### config.mk
export PLATFORM = asap7
export DESIGN_NAME = winograd_output_transform
export DESIGN_NICKNAME = d
export VERILOG_FILES = /design/src/rtl/winograd_pkg.sv /design/src/rtl/winograd_pipe_stage.sv /design/src/rtl/winograd_output_transform.sv
export SDC_FILE = /design/constraint.sdc
export NUM_CORES = 1
export LEC_CHECK = 0
export BUFFER_PORTS_ARGS = -buffer_cell BUFx2_ASAP7_75t_R
export CAP_MARGIN = 40
export CORE_MARGIN = 1.2
export CORE_UTILIZATION = 50
export CORNER = BC
export CTS_CLUSTER_SIZE = 25
export DETAILED_ROUTE_END_ITERATION = 7
export PLACE_DENSITY_LB_ADDON = 0.2
export SYNTH_ARGS = -nofsm -noshare
export SYNTH_HDL_FRONTEND = slang
export SYNTH_SLANG_ARGS = --single-unit
### constraint.sdc
# times in ps, capacitances in fF
create_clock -name clk -period 1427 [get_ports clk]
set_input_delay 142.7 -clock clk [delete_from_list [all_inputs] [get_ports clk]]
set_output_delay 142.7 -clock clk [all_outputs]
set_load 2 [all_outputs]
### src/rtl/winograd_pkg.sv
// Shared constants, tile types and saturation helper for the Winograd F(2x2,3x3) datapath.
package winograd_pkg;

    localparam int WINO_M   = 4;   // input tile edge
    localparam int WINO_R   = 3;   // filter taps
    localparam int WINO_OUT = 2;   // output tile edge
    localparam int WINO_W   = 16;  // default element width

    typedef logic [0:WINO_M-1][0:WINO_M-1][WINO_W-1:0]     tile4x4_t;
    typedef logic [0:WINO_OUT-1][0:WINO_OUT-1][WINO_W-1:0] tile2x2_t;

    // Clamp a signed value into the range of a w-bit two's complement number.
    function automatic logic signed [31:0] sat_to_width(input logic signed [31:0] v,
                                                        input int w);
        logic signed [31:0] hi;
        logic signed [31:0] lo;
        hi = (32'sd1 <<< (w - 1)) - 32'sd1;
        lo = -(32'sd1 <<< (w - 1));
        if (v > hi)
            return hi;
        else if (v < lo)
            return lo;
        else
            return v;
    endfunction

endpackage

### src/rtl/winograd_pipe_stage.sv
// Generic valid/ready register slice; full throughput, ready chains combinationally.
module winograd_pipe_stage #(
    parameter int DW = 8
) (
    input  logic          clk,
    input  logic          rst_n,
    input  logic          in_valid,
    output logic          in_ready,
    input  logic [DW-1:0] in_data,
    output logic          out_valid,
    input  logic          out_ready,
    output logic [DW-1:0] out_data
);

    assign in_ready = !out_valid || out_ready;

    // NOTE: state uses non-blocking assignments; the payload register is reset too so
    // a flushed slice never exposes stale data on its outputs.
    always_ff @(posedge clk or negedge rst_n) begin
        if (!rst_n) begin
            out_valid <= 1'b0;
            out_data  <= '0;
        end else if (in_ready) begin
            out_valid <= in_valid;
            if (in_valid)
                out_data <= in_data;
        end
    end

endmodule

### src/rtl/winograd_output_transform.sv
// F(2x2,3x3) output transform Y = A^T*M*A as a two-slice stallable pipeline
// (column pass before slice 1, row pass plus saturation before slice 2).
module winograd_output_transform
    import winograd_pkg::*;
#(
    parameter int WIDTH      = 16,
    parameter int FRAC_WIDTH = 8,
    parameter int CNT_WIDTH  = 16
) (
    input  logic                                       clk,
    input  logic                                       rst_n,
    input  logic                                       in_valid,
    output logic                                       in_ready,
    input  logic                                       in_last,
    input  logic [0:WINO_M-1][0:WINO_M-1][WIDTH-1:0]     M,
    output logic                                       out_valid,
    input  logic                                       out_ready,
    output logic                                       out_last,
    output logic [0:WINO_OUT-1][0:WINO_OUT-1][WIDTH-1:0] Y,
    output logic                                       sat_flag,
    output logic [CNT_WIDTH-1:0]                       sat_count
);

    localparam int TW  = WIDTH + 2;
    localparam int YW  = WIDTH + 4;
    localparam int S1W = WINO_OUT * WINO_M * TW + 1;
    localparam int S2W = WINO_OUT * WINO_OUT * WIDTH + 2;

    // Fractional bits only pass through; the helper works on 32-bit intermediates.
    if (FRAC_WIDTH >= WIDTH || YW > 32) begin : g_param_check
        $error("winograd_output_transform: unsupported WIDTH/FRAC_WIDTH");
    end

    logic signed [TW-1:0] t_in [0:WINO_OUT-1][0:WINO_M-1];
    logic signed [TW-1:0] t_q  [0:WINO_OUT-1][0:WINO_M-1];
    logic signed [YW-1:0] y_full [0:WINO_OUT-1][0:WINO_OUT-1];
    logic signed [31:0]   y_sat  [0:WINO_OUT-1][0:WINO_OUT-1];
    logic [S1W-1:0]       s1_in, s1_q;
    logic [S2W-1:0]       s2_in, s2_q;
    logic                 s1_valid, s2_in_ready, clip_any;

    // Column pass: T = A^T * M.
    // NOTE: every combinational output gets a default first, so no path can infer a latch.
    always_comb begin
        s1_in = '0;
        for (int j = 0; j < WINO_M; j++) begin
            t_in[0][j] = '0;
            for (int k = 0; k < WINO_R; k++)
                t_in[0][j] += TW'(signed'(M[k][j]));
            t_in[1][j] = TW'(signed'(M[1][j])) - TW'(signed'(M[2][j])) - TW'(signed'(M[3][j]));
        end
        for (int i = 0; i < WINO_OUT; i++)
            for (int j = 0; j < WINO_M; j++)
                s1_in[(i*WINO_M + j)*TW +: TW] = t_in[i][j];
        s1_in[S1W-1] = in_last;
    end

    winograd_pipe_stage #(.DW(S1W)) u_stage1 (
        .clk       (clk),
        .rst_n     (rst_n),
        .in_valid  (in_valid),
        .in_ready  (in_ready),
        .in_data   (s1_in),
        .out_valid (s1_valid),
        .out_ready (s2_in_ready),
        .out_data  (s1_q)
    );

    // Row pass: Y' = T * A, exact at WIDTH+4 bits, then clamp each element.
    always_comb begin
        s2_in    = '0;
        clip_any = 1'b0;
        for (int i = 0; i < WINO_OUT; i++) begin
            for (int j = 0; j < WINO_M; j++)
                t_q[i][j] = s1_q[(i*WINO_M + j)*TW +: TW];
            y_full[i][0] = '0;
            for (int k = 0; k < WINO_R; k++)
                y_full[i][0] += YW'(t_q[i][k]);
            y_full[i][1] = YW'(t_q[i][1]) - YW'(t_q[i][2]) - YW'(t_q[i][3]);
            for (int j = 0; j < WINO_OUT; j++) begin
                y_sat[i][j] = sat_to_width(32'(y_full[i][j]), WIDTH);
                clip_any    = clip_any | (y_sat[i][j] != 32'(y_full[i][j]));
                s2_in[(i*WINO_OUT + j)*WIDTH +: WIDTH] = y_sat[i][j][WIDTH-1:0];
            end
        end
        s2_in[S2W-2] = clip_any;
        s2_in[S2W-1] = s1_q[S1W-1];
    end

    winograd_pipe_stage #(.DW(S2W)) u_stage2 (
        .clk       (clk),
        .rst_n     (rst_n),
        .in_valid  (s1_valid),
        .in_ready  (s2_in_ready),
        .in_data   (s2_in),
        .out_valid (out_valid),
        .out_ready (out_ready),
        .out_data  (s2_q)
    );

    always_comb begin
        for (int i = 0; i < WINO_OUT; i++)
            for (int j = 0; j < WINO_OUT; j++)
                Y[i][j] = s2_q[(i*WINO_OUT + j)*WIDTH +: WIDTH];
    end

    assign sat_flag = s2_q[S2W-2];
    assign out_last = s2_q[S2W-1];

    // Counts clipped tiles as they load into slice 2; sticks at all-ones.
    always_ff @(posedge clk or negedge rst_n) begin
        if (!rst_n)
            sat_count <= '0;
        else if (s1_valid && s2_in_ready && clip_any && sat_count != '1)
            sat_count <= sat_count + CNT_WIDTH'(1);
    end

endmodule

==> flow_summary_export.csv, run 1 <==
group,metric,value,unit
cells_and_area,areaGrowthSynthToFinish,12.7,%
synthesis,syn_area,348,sq um
clocking,cts_resized,0,
worst_setup_path,cp_num_buf_inv,4,
worst_setup_path,worstPathMaxFanout,4,
min_path,hold_class,"flip-flop to flip-flop",
grt,grt_overflow_total,0,
clocking,cts_sinks,229,
clocking,root_buffer,"BUFx8",
drt,wl_per_cell,2.56,um
synthesis,async_flop_share,1.00,
timing,skew,7.94,ps
worst_setup_path,cp.arrival,607,ps
timing,timing_worst_slew_pin_value,223,ps
grt,grt_max_degree,103,
drt,drc_errors,0,
worst_setup_path,crit_family,"adder cells",
clocking,clk_pin_slew,13,ps
timing,finalHoldViolCount,0,
clocking,clock_path_buffers,3,
cells_and_area,n_antenna_cell,0,
cells_and_area,drive_above_1_share,0.428,
worst_setup_path,cp_common_cell,"MAJx2",
flow_run,maxCapViolCount,0,
cells_and_area,nets,3592,
worst_setup_path,worst-path-stages,21,
drt,via_count,25151,
place,place_congestion,0.608,
drt,postRouteAntennaNets,0,
power_and_ir_drop,total_power,3330,uW
timing,post-route-period-util,0.392,
floorplan,start_util,0.505,
worst_setup_path,crit_required,1475,ps
synthesis,synth-seq-area-share,0.249,
cells_and_area,fill_cells,3659,
drt,wl,8620,um
place,dp.cells,3338,
floorplan,rows,97,
floorplan,io_pins,345,
synthesis,avgSynthCellArea,0.134,sq um
worst_setup_path,startpoint_type,"input pin",
synthesis,synth-seq-cells,229,
floorplan,die_height,28.8,um
place,io_buffers,344,
synthesis,synth_ff_type,"DFFASRHQNx1",
worst_setup_path,r2r_cells,14,
clocking,cts_tree,"built",
floorplan,coreArea,690,sq um
power_and_ir_drop,ir_drop,3290,uV
timing,min_period,559,ps
power_and_ir_drop,powerDensity,8480,nW/um^2
clocking,htreeDepth,1,
timing,setup_tns,0,ps
worst_setup_path,cpPeakStageDelay,55,ps
min_path,holdPathStages,1,
synthesis,yosys.area.top_type_share,0.249,
timing,drv_slew,0,
clocking,cts_buffers,15,
clocking,hold_buffers,0,
clocking,insertion_delay,68,ps
place,dpl.hpwl,7470,um
floorplan,fp.dieArea,829,sq um
cells_and_area,final_cells,3366,
timing,finalSetupViolations,0,
grt,grtUsageTotal,0.123,
power_and_ir_drop,power.leakage,0.246,uW
drt,viasPerCell,7.47,
timing,max_slew_margin,0.302,
status,status,"finished, final reports clean",
synthesis,yosysWarnings,1,
grt,grt_pass1_vias,22955,
worst_setup_path,worstSetupPathType,"input pin to flip-flop",
synthesis,synthTopCellsByArea,"DFFASRHQNx1, FAx1, XNOR2x2",
drt,drt_iter0_markers,736,
worst_setup_path,path_cells,"BUFx2, INVx1, FAx1, NAND2x1, INVx1, FAx1, MAJx2, OA221x2, OR2x2, MAJx2, MAJx2, OR3x1, OA211x2, MAJx2, MAJx2, MAJx2, MAJx2, INVx1, FAx1, NAND2x1, OA21x2",
synthesis,synth_top_area_cell,"DFFASRHQNx1",
worst_setup_path,worst_path_max_delay_cell,"FAx1",
clocking,cts_setup_buffers,0,
drt,dr.pass1.iters,5,
synthesis,postSynthCellCount,2598,
timing,max_freq,1.79,GHz
timing,rsz0062_at_grt,"no",
synthesis,ys_types,49,
floorplan,die_width,28.8,um
worst_setup_path,crit_path_end_kind,"flip-flop",
grt,grt_pass1_wl,13000,um
report_power, final:
group          leakage, uW  internal (uW)  total (uW)  switching, uW
clock              0.00560            104         200           95.4
sequential          0.0277            378         467           89.4
combinational        0.213           1380        2660           1280
cells in the mapped netlist (all sizes together) (10+ instances only):
library cell and instances:
AOI21 84, INV 438, AO221 16, OAI21 34
OA211 91, OR2 77, BUF 84, DFFASRHQN 229
XNOR2 207, AO21 178, FA 216, MAJ 184
NOR2 53, OR3 53, NAND2 119, OA21 133
AND2 102, AOI211 10, XOR2 140, AND3 63
through the flow:
stage	hold WS, ps	instance area [sq um]	utilization	setup slack, ps
after floorplan	38.0	358	-	844
after global placement	39.3	385	0.558	815
after detailed placement	39.6	386	0.559	809
after CTS	39.1	392	0.567	876
after global routing	40.5	393	0.569	861
final	39.1	393	0.569	868
sequential cells by signal (all words and copies together), names as in the netlist:
signal / cells
u_stage1.out_data: 145
sat_count: 16
u_stage1.out_valid: 1
u_stage2.out_data: 66
u_stage2.out_valid: 1
worst paths after layout:
path | slack, ps | end | startpoint
setup / recovery | 868 | u_stage1.out_data[33] | M[161]
hold / removal | 39 | u_stage2.out_valid | u_stage1.out_valid
setup reg to reg | 909 | sat_count[2] | u_stage1.out_data[21]
hold reg to reg | 39 | u_stage2.out_valid | u_stage1.out_valid
max in group asynchronous | 1177 | u_stage1.out_data[15] | rst_n
min in group asynchronous | 88 | u_stage2.out_data[19] | rst_n
per-layer routing:
| metal | global-route usage | vias to the layer above | wire, um |
|---|---|---|---|
| M7 | 0 | - | 0 |
| M6 | 0 | 0 | 0 |
| M5 | 0.0236 | 0 | 260 |
| M4 | 0.0442 | 191 | 1180 |
| M3 | 0.232 | 1779 | 3960 |
| M2 | 0.306 | 14374 | 3220 |
| M1 | - | 8807 | - |
cells in the final DEF, fill, tap and decap left out, types with 6 or more instances in the layout:
master       Yosys  routed
OA31x2           8       8
XNOR2x2        195     195
OAI21x1         34      34
NAND3x1          6       6
XOR2x2         140     140
AO221x1         16      16
AO22x1           8       8
OA211x2         91      91
BUFx2           80     345
NAND2x1        119     118
DFFASRHQNx1    229     229
MAJx2          184     184
AO21x1         177     177
OR2x2           75      75
XNOR2x1         12      12
BUFx16f          0      17
AND3x1          63      63
OR4x1            7       7
OR3x1           50      50
NOR2x1          53      53
AOI22x1          6       6
AOI21x1         84      84
AOI211x1        10      10
FAx1           216     216
OA21x2         133     133
INVx1          437     437
TIEHIx1          1     229
AND4x1           7       7
OA22x2           8       8
AND2x2         102     101
kinds of logic after synthesis:
family | share of synthesized area
and+or+nand+nor | 0.130
DFF | 0.249
AOI/OAI and AO/OA | 0.191
adders and majority gates | 0.196
buffers and inverters | 0.0732
other | 0.000126
xor gates and xnor gates | 0.160
cell type report:
type | count | area, sq um | share of cell area
tie | 229 | 10.0 | 0.0255
timing repair buffer | 356 | 27.6 | 0.0702
inverter | 438 | 19.2 | 0.0488
clock buffer | 20 | 5.16 | 0.0131
tap | 243 | 7.09 | 0.0180
multi-input combinational | 1846 | 236 | 0.602
sequential | 229 | 86.8 | 0.221
clock inverter | 5 | 0.627 | 0.00160
No activity file was read; power rests on OpenSTA's default activity.
==> inputs of run 2 (changes only) <==
==> constraint.sdc (replaced) <==
# times in ps, capacitances in fF
create_clock -name clk -period 532 [get_ports clk]
set_input_delay 53.2 -clock clk [delete_from_list [all_inputs] [get_ports clk]]
set_output_delay 53.2 -clock clk [all_outputs]
set_load 2 [all_outputs]
==> flow_summary_export.csv, run 2 (same netlist as run 1, synthesis figures left out) <==
group,metric,value,unit
status,status,"finished, final reports clean",
grt,use_m4,0.0419,
grt,busiest_layer,"M2",
drt,via_count,25204,
grt,grt_max_degree,85,
floorplan,rows,97,
grt,grt_pass1_vias,22590,
grt,grtUsageTotal,0.123,
place,dpl.hpwl,7600,um
drt,drt_iter0_markers,787,
clocking,cts_buffers,15,
flow_run,maxCapViolCount,0,
worst_setup_path,path_cells,"FAx1, OA211x2, AO21x1, OA31x2, OR5x1, NAND3x1, AO21x2, XOR2x2, OA31x2, OR5x1, OA21x2, AND2x2, XNOR2x2",
worst_setup_path,r2r_cells,13,
timing,post-route-period-util,0.951,
drt,dr.pass1.iters,4,
place,io_buffers,344,
drt,postRouteAntennaNets,0,
clocking,insertion_delay,69,ps
clocking,root_buffer,"BUFx8",
min_path,hold_start,"out_ready",
timing,skew,10.1,ps
floorplan,io_pins,345,
cells_and_area,areaGrowthSynthToFinish,12.9,%
power_and_ir_drop,ir_drop,8090,uV
clocking,cts_setup_buffers,0,
cells_and_area,final_cells,3383,
timing,finalHoldViolCount,0,
cells_and_area,largest_register,"u_stage1.out_data",
timing,min_period,506,ps
place,dp.cells,3354,
floorplan,die_height,28.8,um
drt,viasPerCell,7.45,
clocking,clk_pin_slew,23,ps
timing,max_slew_margin,0.287,
grt,grtUsagem3,0.236,
timing,finalSetupViolations,0,
cells_and_area,fill_cells,3640,
timing,timing.hold.ws,8.29,ps
worst_setup_path,crit_required,579,ps
min_path,hold_class,"input pin to flip-flop",
grt,m2_usage,0.309,
worst_setup_path,worstSetupPathType,"flip-flop to flip-flop",
drt,wl_per_cell,2.56,um
worst_setup_path,worstReg2RegStart,"u_stage1.out_data[128]",
place,post-place-ws,12.5,ps
grt,grt_pass1_wl,13000,um
cells_and_area,n_antenna_cell,0,
worst_setup_path,startpoint_type,"flip-flop",
timing,timing_worst_slew_pin_value,228,ps
power_and_ir_drop,powerDensity,22800,nW/um^2
floorplan,coreArea,690,sq um
drt,wl,8670,um
timing,drv_slew,0,
power_and_ir_drop,power.leakage,0.246,uW
power_and_ir_drop,total_power,8970,uW
clocking,clock_path_buffers,3,
timing,fin_ws,26.1,ps
cells_and_area,final_common_cell,"INVx1",
cells_and_area,nets,3609,
place,place_congestion,0.624,
drt,drc_errors,0,
min_path,holdPathStages,3,
timing,setup_tns,0,ps
cells_and_area,largest_register_ffs,145,
timing,max_freq,1.98,GHz
timing,rsz0062_at_grt,"no",
worst_setup_path,cp.arrival,553,ps
worst_setup_path,cp_num_buf_inv,0,
clocking,htreeDepth,1,
clocking,cts_tree,"built",
cells_and_area,largestRegisters,"u_stage1.out_data x145, u_stage2.out_data x66, sat_count x16",
worst_setup_path,crit_path_end_kind,"flip-flop",
floorplan,start_util,0.505,
cells_and_area,seq_area,86.8,sq um
floorplan,die_width,28.8,um
cells_and_area,multi_input_area,236,sq um
grt,grt_overflow_total,0,
worst_setup_path,worst_path_max_delay_cell,"FAx1",
worst_setup_path,crit_family,"compound AO/OA/AOI/OAI gates",
clocking,cts_sinks,229,
worst_setup_path,r2r_slack,26,ps
min_path,whs_endpoint,"u_stage2.out_valid",
cells_and_area,drive_above_1_share,0.432,
worst_setup_path,cpPeakStageDelay,92,ps
worst_setup_path,r2r_end,"sat_count[2]",
floorplan,fp.dieArea,829,sq um
cells_and_area,final_cell_mix,"INVx1, BUFx2, DFFASRHQNx1, TIEHIx1, FAx1",
worst_setup_path,worstPathMaxFanout,15,
[run 2: timing repair]
item / CTS / global route
gates resized for setup: 0 / 0
endpoints found under the hold margin: 2 / 1
hold buffers: 2 / 1
[run 2: through the flow]
stage | instance area [sq um] | utilization
after global placement | 387 | 0.560
after detailed placement | 387 | 0.560
final | 393 | 0.570
after CTS | 393 | 0.569
after floorplan | 358 | -
after global routing | 393 | 0.570
[run 2: worst max path at each step]
stage	startpoint	endpoint	slack (ps)	cells after the start
4_1_cts	u_stage1.out_data[22]	sat_count[2]	35	14
3_3_place_gp	M[144]	u_stage1.out_data[125]	17	23
3_5_place_dp	M[97]	u_stage1.out_data[33]	12	21
6_report	u_stage1.out_data[128]	sat_count[2]	26	13
5_1_grt	u_stage1.out_data[92]	sat_count[2]	16	14
2_1_floorplan	M[161]	u_stage1.out_data[33]	39	20
[run 2: worst min-delay path, delay by kind of cell]
kind / cells / cell delay (ps)
AOI/OAI and AO/OA: 1 / 7
buffers and inverters: 2 / 25
[run 2: area by class of cell]
cell class | count | share of cell area
timing repair buffer | 373 | 0.0713
inverter | 438 | 0.0487
sequential | 229 | 0.221
tie | 229 | 0.0255
multi-input combinational | 1846 | 0.600
clock buffer | 19 | 0.0130
clock inverter | 6 | 0.00241
tap | 243 | 0.0180
[run 2: power by group]
| group | leakage (uW) | switching (uW) | total [uW] | internal (uW) |
|---|---|---|---|---|
| Sequential | 0.0277 | 241 | 1250 | 1010 |
| Clock | 0.00573 | 258 | 539 | 281 |
| Combinational | 0.213 | 3460 | 7170 | 3720 |
| Total | 0.246 | 3960 | 8970 | 5010 |
[run 2: layer usage]
metal,up-vias,routed length (um)
M2,14321,3190
M7,-,0
M6,0,0
M5,0,221
M1,8840,-
M4,180,1240
M3,1863,4020
==> inputs of run 3 (changes only) <==
--- a/config.mk
+++ b/config.mk
@@ -5,6 +5,7 @@
 export SDC_FILE = /design/constraint.sdc
 export NUM_CORES = 1
 export LEC_CHECK = 0
+export ABC_AREA = 1
 export BUFFER_PORTS_ARGS = -buffer_cell BUFx2_ASAP7_75t_R
 export CAP_MARGIN = 40
 export CORE_MARGIN = 1.2
==> flow_summary_export.csv, run 3 <==
group,metric,value,unit
synthesis,synth_compound_area_frac,0.193,
timing,post-route-period-util,0.878,
clocking,root_buffer,"BUFx8",
synthesis,synth-simple-area-share,0.233,
synthesis,synth-seq-area-share,0.236,
grt,grt_pass1_vias,23828,
worst_setup_path,startpoint_type,"flip-flop",
floorplan,rows,99,
cells_and_area,final_common_cell,"INVx1",
place,dpl.hpwl,7680,um
cells_and_area,fill_cells,4248,
worst_setup_path,worst_path_max_delay_cell,"FAx1",
drt,wl,8710,um
synthesis,synthXorXnorAreaFrac,0.126,
power_and_ir_drop,power.leakage,0.241,uW
drt,wl_m3,4210,um
timing,min_period,467,ps
synthesis,async_flop_share,1.00,
synthesis,ys_types,40,
synthesis,yosys.area.top_type_share,0.236,
synthesis,avgSynthCellArea,0.123,sq um
floorplan,coreArea,723,sq um
synthesis,yosysWarnings,1,
drt,viasPerCell,6.85,
timing,max_freq,2.14,GHz
place,io_buffers,344,
cells_and_area,largest_register_ffs,145,
power_and_ir_drop,powerDensity,22300,nW/um^2
worst_setup_path,crit_start,"u_stage1.out_data[38]",
synthesis,synth_top_area_cell,"DFFASRHQNx1",
timing,rsz0062_at_grt,"no",
worst_setup_path,worstSetupPathType,"flip-flop to flip-flop",
floorplan,start_util,0.509,
place,dp.cells,3783,
drt,postRouteAntennaNets,0,
cells_and_area,largestRegisters,"u_stage1.out_data x145, u_stage2.out_data x66, sat_count x16",
grt,grt_overflow_total,0,
status,status,"finished, final reports clean",
clocking,clk_pin_slew,14,ps
cells_and_area,largest_register,"u_stage1.out_data",
worst_setup_path,r2r_end,"sat_count[0]",
synthesis,postSynthCellCount,2999,
timing,finalSetupViolations,0,
synthesis,synth_comb_area_leader,"simple AND/OR/NAND/NOR gates",
cells_and_area,final_cell_mix,"INVx1, NOR2x1, BUFx2",
worst_setup_path,crit_required,580,ps
worst_setup_path,cp-endpoint,"sat_count[0]",
clocking,cts_buffers,14,
drt,drc_errors,0,
timing,max_slew_margin,0.361,
worst_setup_path,crit_family,"adder cells",
clocking,cts_sinks,229,
power_and_ir_drop,total_power,9250,uW
worst_setup_path,worstReg2RegStart,"u_stage1.out_data[38]",
cells_and_area,drive_above_1_share,0.267,
clocking,cts_tree,"built",
flow_run,maxCapViolCount,0,
drt,wl_per_cell,2.29,um
timing,timing_worst_slew_pin_value,205,ps
drt,via_count,26107,
synthesis,synth_ff_type,"DFFASRHQNx1",
worst_setup_path,r2r_slack,65,ps
min_path,hold_class,"input pin to async pin",
worst_setup_path,cp.arrival,515,ps
synthesis,synthTopCellsByArea,"DFFASRHQNx1, FAx1, NOR2x1",
timing,skew,6.41,ps
worst_setup_path,r2r_cells,17,
floorplan,io_pins,345,
synthesis,syn_area,368,sq um
cells_and_area,areaGrowthSynthToFinish,12.5,%
floorplan,fp.dieArea,872,sq um
synthesis,ys_top_cells_by_count,"INVx1, NOR2x1, NAND2x1, AO21x1, DFFASRHQNx1",
worst_setup_path,cp_num_buf_inv,3,
grt,grt_pass1_wl,13200,um
clocking,cts_setup_buffers,0,
floorplan,die_height,29.5,um
timing,setup_tns,0,ps
synthesis,yosysMostFrequentCell,"INVx1",
synthesis,synthAdderAreaFrac,0.127,
timing,timing.hold.ws,6.82,ps
cells_and_area,nets,4031,
worst_setup_path,crit_path_end_kind,"flip-flop",
clocking,clock_path_buffers,3,
worst_setup_path,worstPathMaxFanout,16,
drt,wirelength_m2,3200,um
synthesis,synth-seq-cells,229,
drt,drt_iter0_markers,469,
clocking,htreeDepth,1,
place,place_congestion,0.608,
timing,drv_slew,0,
grt,grt_max_degree,97,
cells_and_area,n_antenna_cell,0,
drt,m4_length,1090,um
cells_and_area,final_cells,3810,
grt,grtUsageTotal,0.120,
worst_setup_path,cpPeakStageDelay,83,ps
worst_setup_path,worst-path-stages,17,
power_and_ir_drop,ir_drop,9920,uV
floorplan,die_width,29.5,um
timing,finalHoldViolCount,0,
drt,dr.pass1.iters,4,
worst_setup_path,path_cells,"FAx1, INVx1, FAx1, INVx1, NOR2x1, OAI21x1, NOR2x1, OAI21x1, OAI21x1, XOR2x2, NOR2x1, AOI21x1, NOR2x1, NAND2x1, OAI21x1, BUFx3, XOR2x2",
clocking,insertion_delay,66,ps
[run 3: worst register-to-register path, stage delays in order (launching register included)]
cell         delay (ps)
DFFASRHQNx1          57
FAx1                 84
INVx1                28
FAx1                 31
INVx1                14
NOR2x1               13
OAI21x1              17
NOR2x1               12
OAI21x1              16
OAI21x1              12
XOR2x2               29
NOR2x1               11
AOI21x1              18
NOR2x1               15
NAND2x1              14
OAI21x1               8
BUFx3                32
XOR2x2               41
[run 3: worst min path at each step]
stage	end	cells after the start	from	slack, ps
after floorplan	sat_count[15]	1	sat_count[15]	36
after global placement	sat_count[15]	1	sat_count[15]	37
after detailed placement	u_stage2.out_data[64]	1	u_stage2.out_data[64]	38
after CTS	u_stage2.out_valid	3	out_ready	4
after global routing	u_stage2.out_valid	3	out_ready	6
final	u_stage2.out_data[11]	2	rst_n	7
[run 3: stage by stage]
step | setup slack [ps] | util | cell area [sq um]
finish | 65.1 | 0.573 | 414
floorplan | 106 | - | 378
detailed placement | 69.8 | 0.565 | 408
global placement | 64.3 | 0.564 | 408
CTS | 64.5 | 0.573 | 414
global route | 42.7 | 0.573 | 414
[run 3: what timing repair did]
action | in CTS | in global routing
gates resized for setup | 0 | 0
setup endpoints to repair | 0 | 0
hold endpoints to repair | 4 | 0
hold buffers | 3 | 0
[run 3: cell families (layout without fill, tap and decap cells)]
family,after synthesis,in the layout
simple gates,933,933
compound gates,646,646
fa+ha+maj,237,237
xor+xnor,289,289
buf+inv,664,999
flops,229,229
other cells,1,229
[run 3: where the power goes]
group          switching [uW]  internal, uW
logic                    4220          3330
clock network             245           269
registers                 241           946
[run 3: routing by layer]
layer / track usage / vias to the layer above / part of all wire
M4: 0.0320 / 184 / 0.13
M3: 0.243 / 1519 / 0.48
M2: 0.293 / 14743 / 0.37
M5: 0.0180 / 2 / 0.024
M1: - / 9659 / -
M6: 0 / 0 / 0
M7: 0 / - / 0
[run 3: layout make-up]
class | instances | area, sq um | area share
multi-input cells | 2105 | 250 | 0.604
well taps | 248 | 7.23 | 0.0175
repair buffers | 364 | 27.4 | 0.0662
inverters | 611 | 26.9 | 0.0651
clock inverters | 5 | 0.642 | 0.00155
flip-flops and latches | 229 | 86.8 | 0.210
clock buffers | 19 | 5.03 | 0.0121
tie cells | 229 | 10.0 | 0.0242
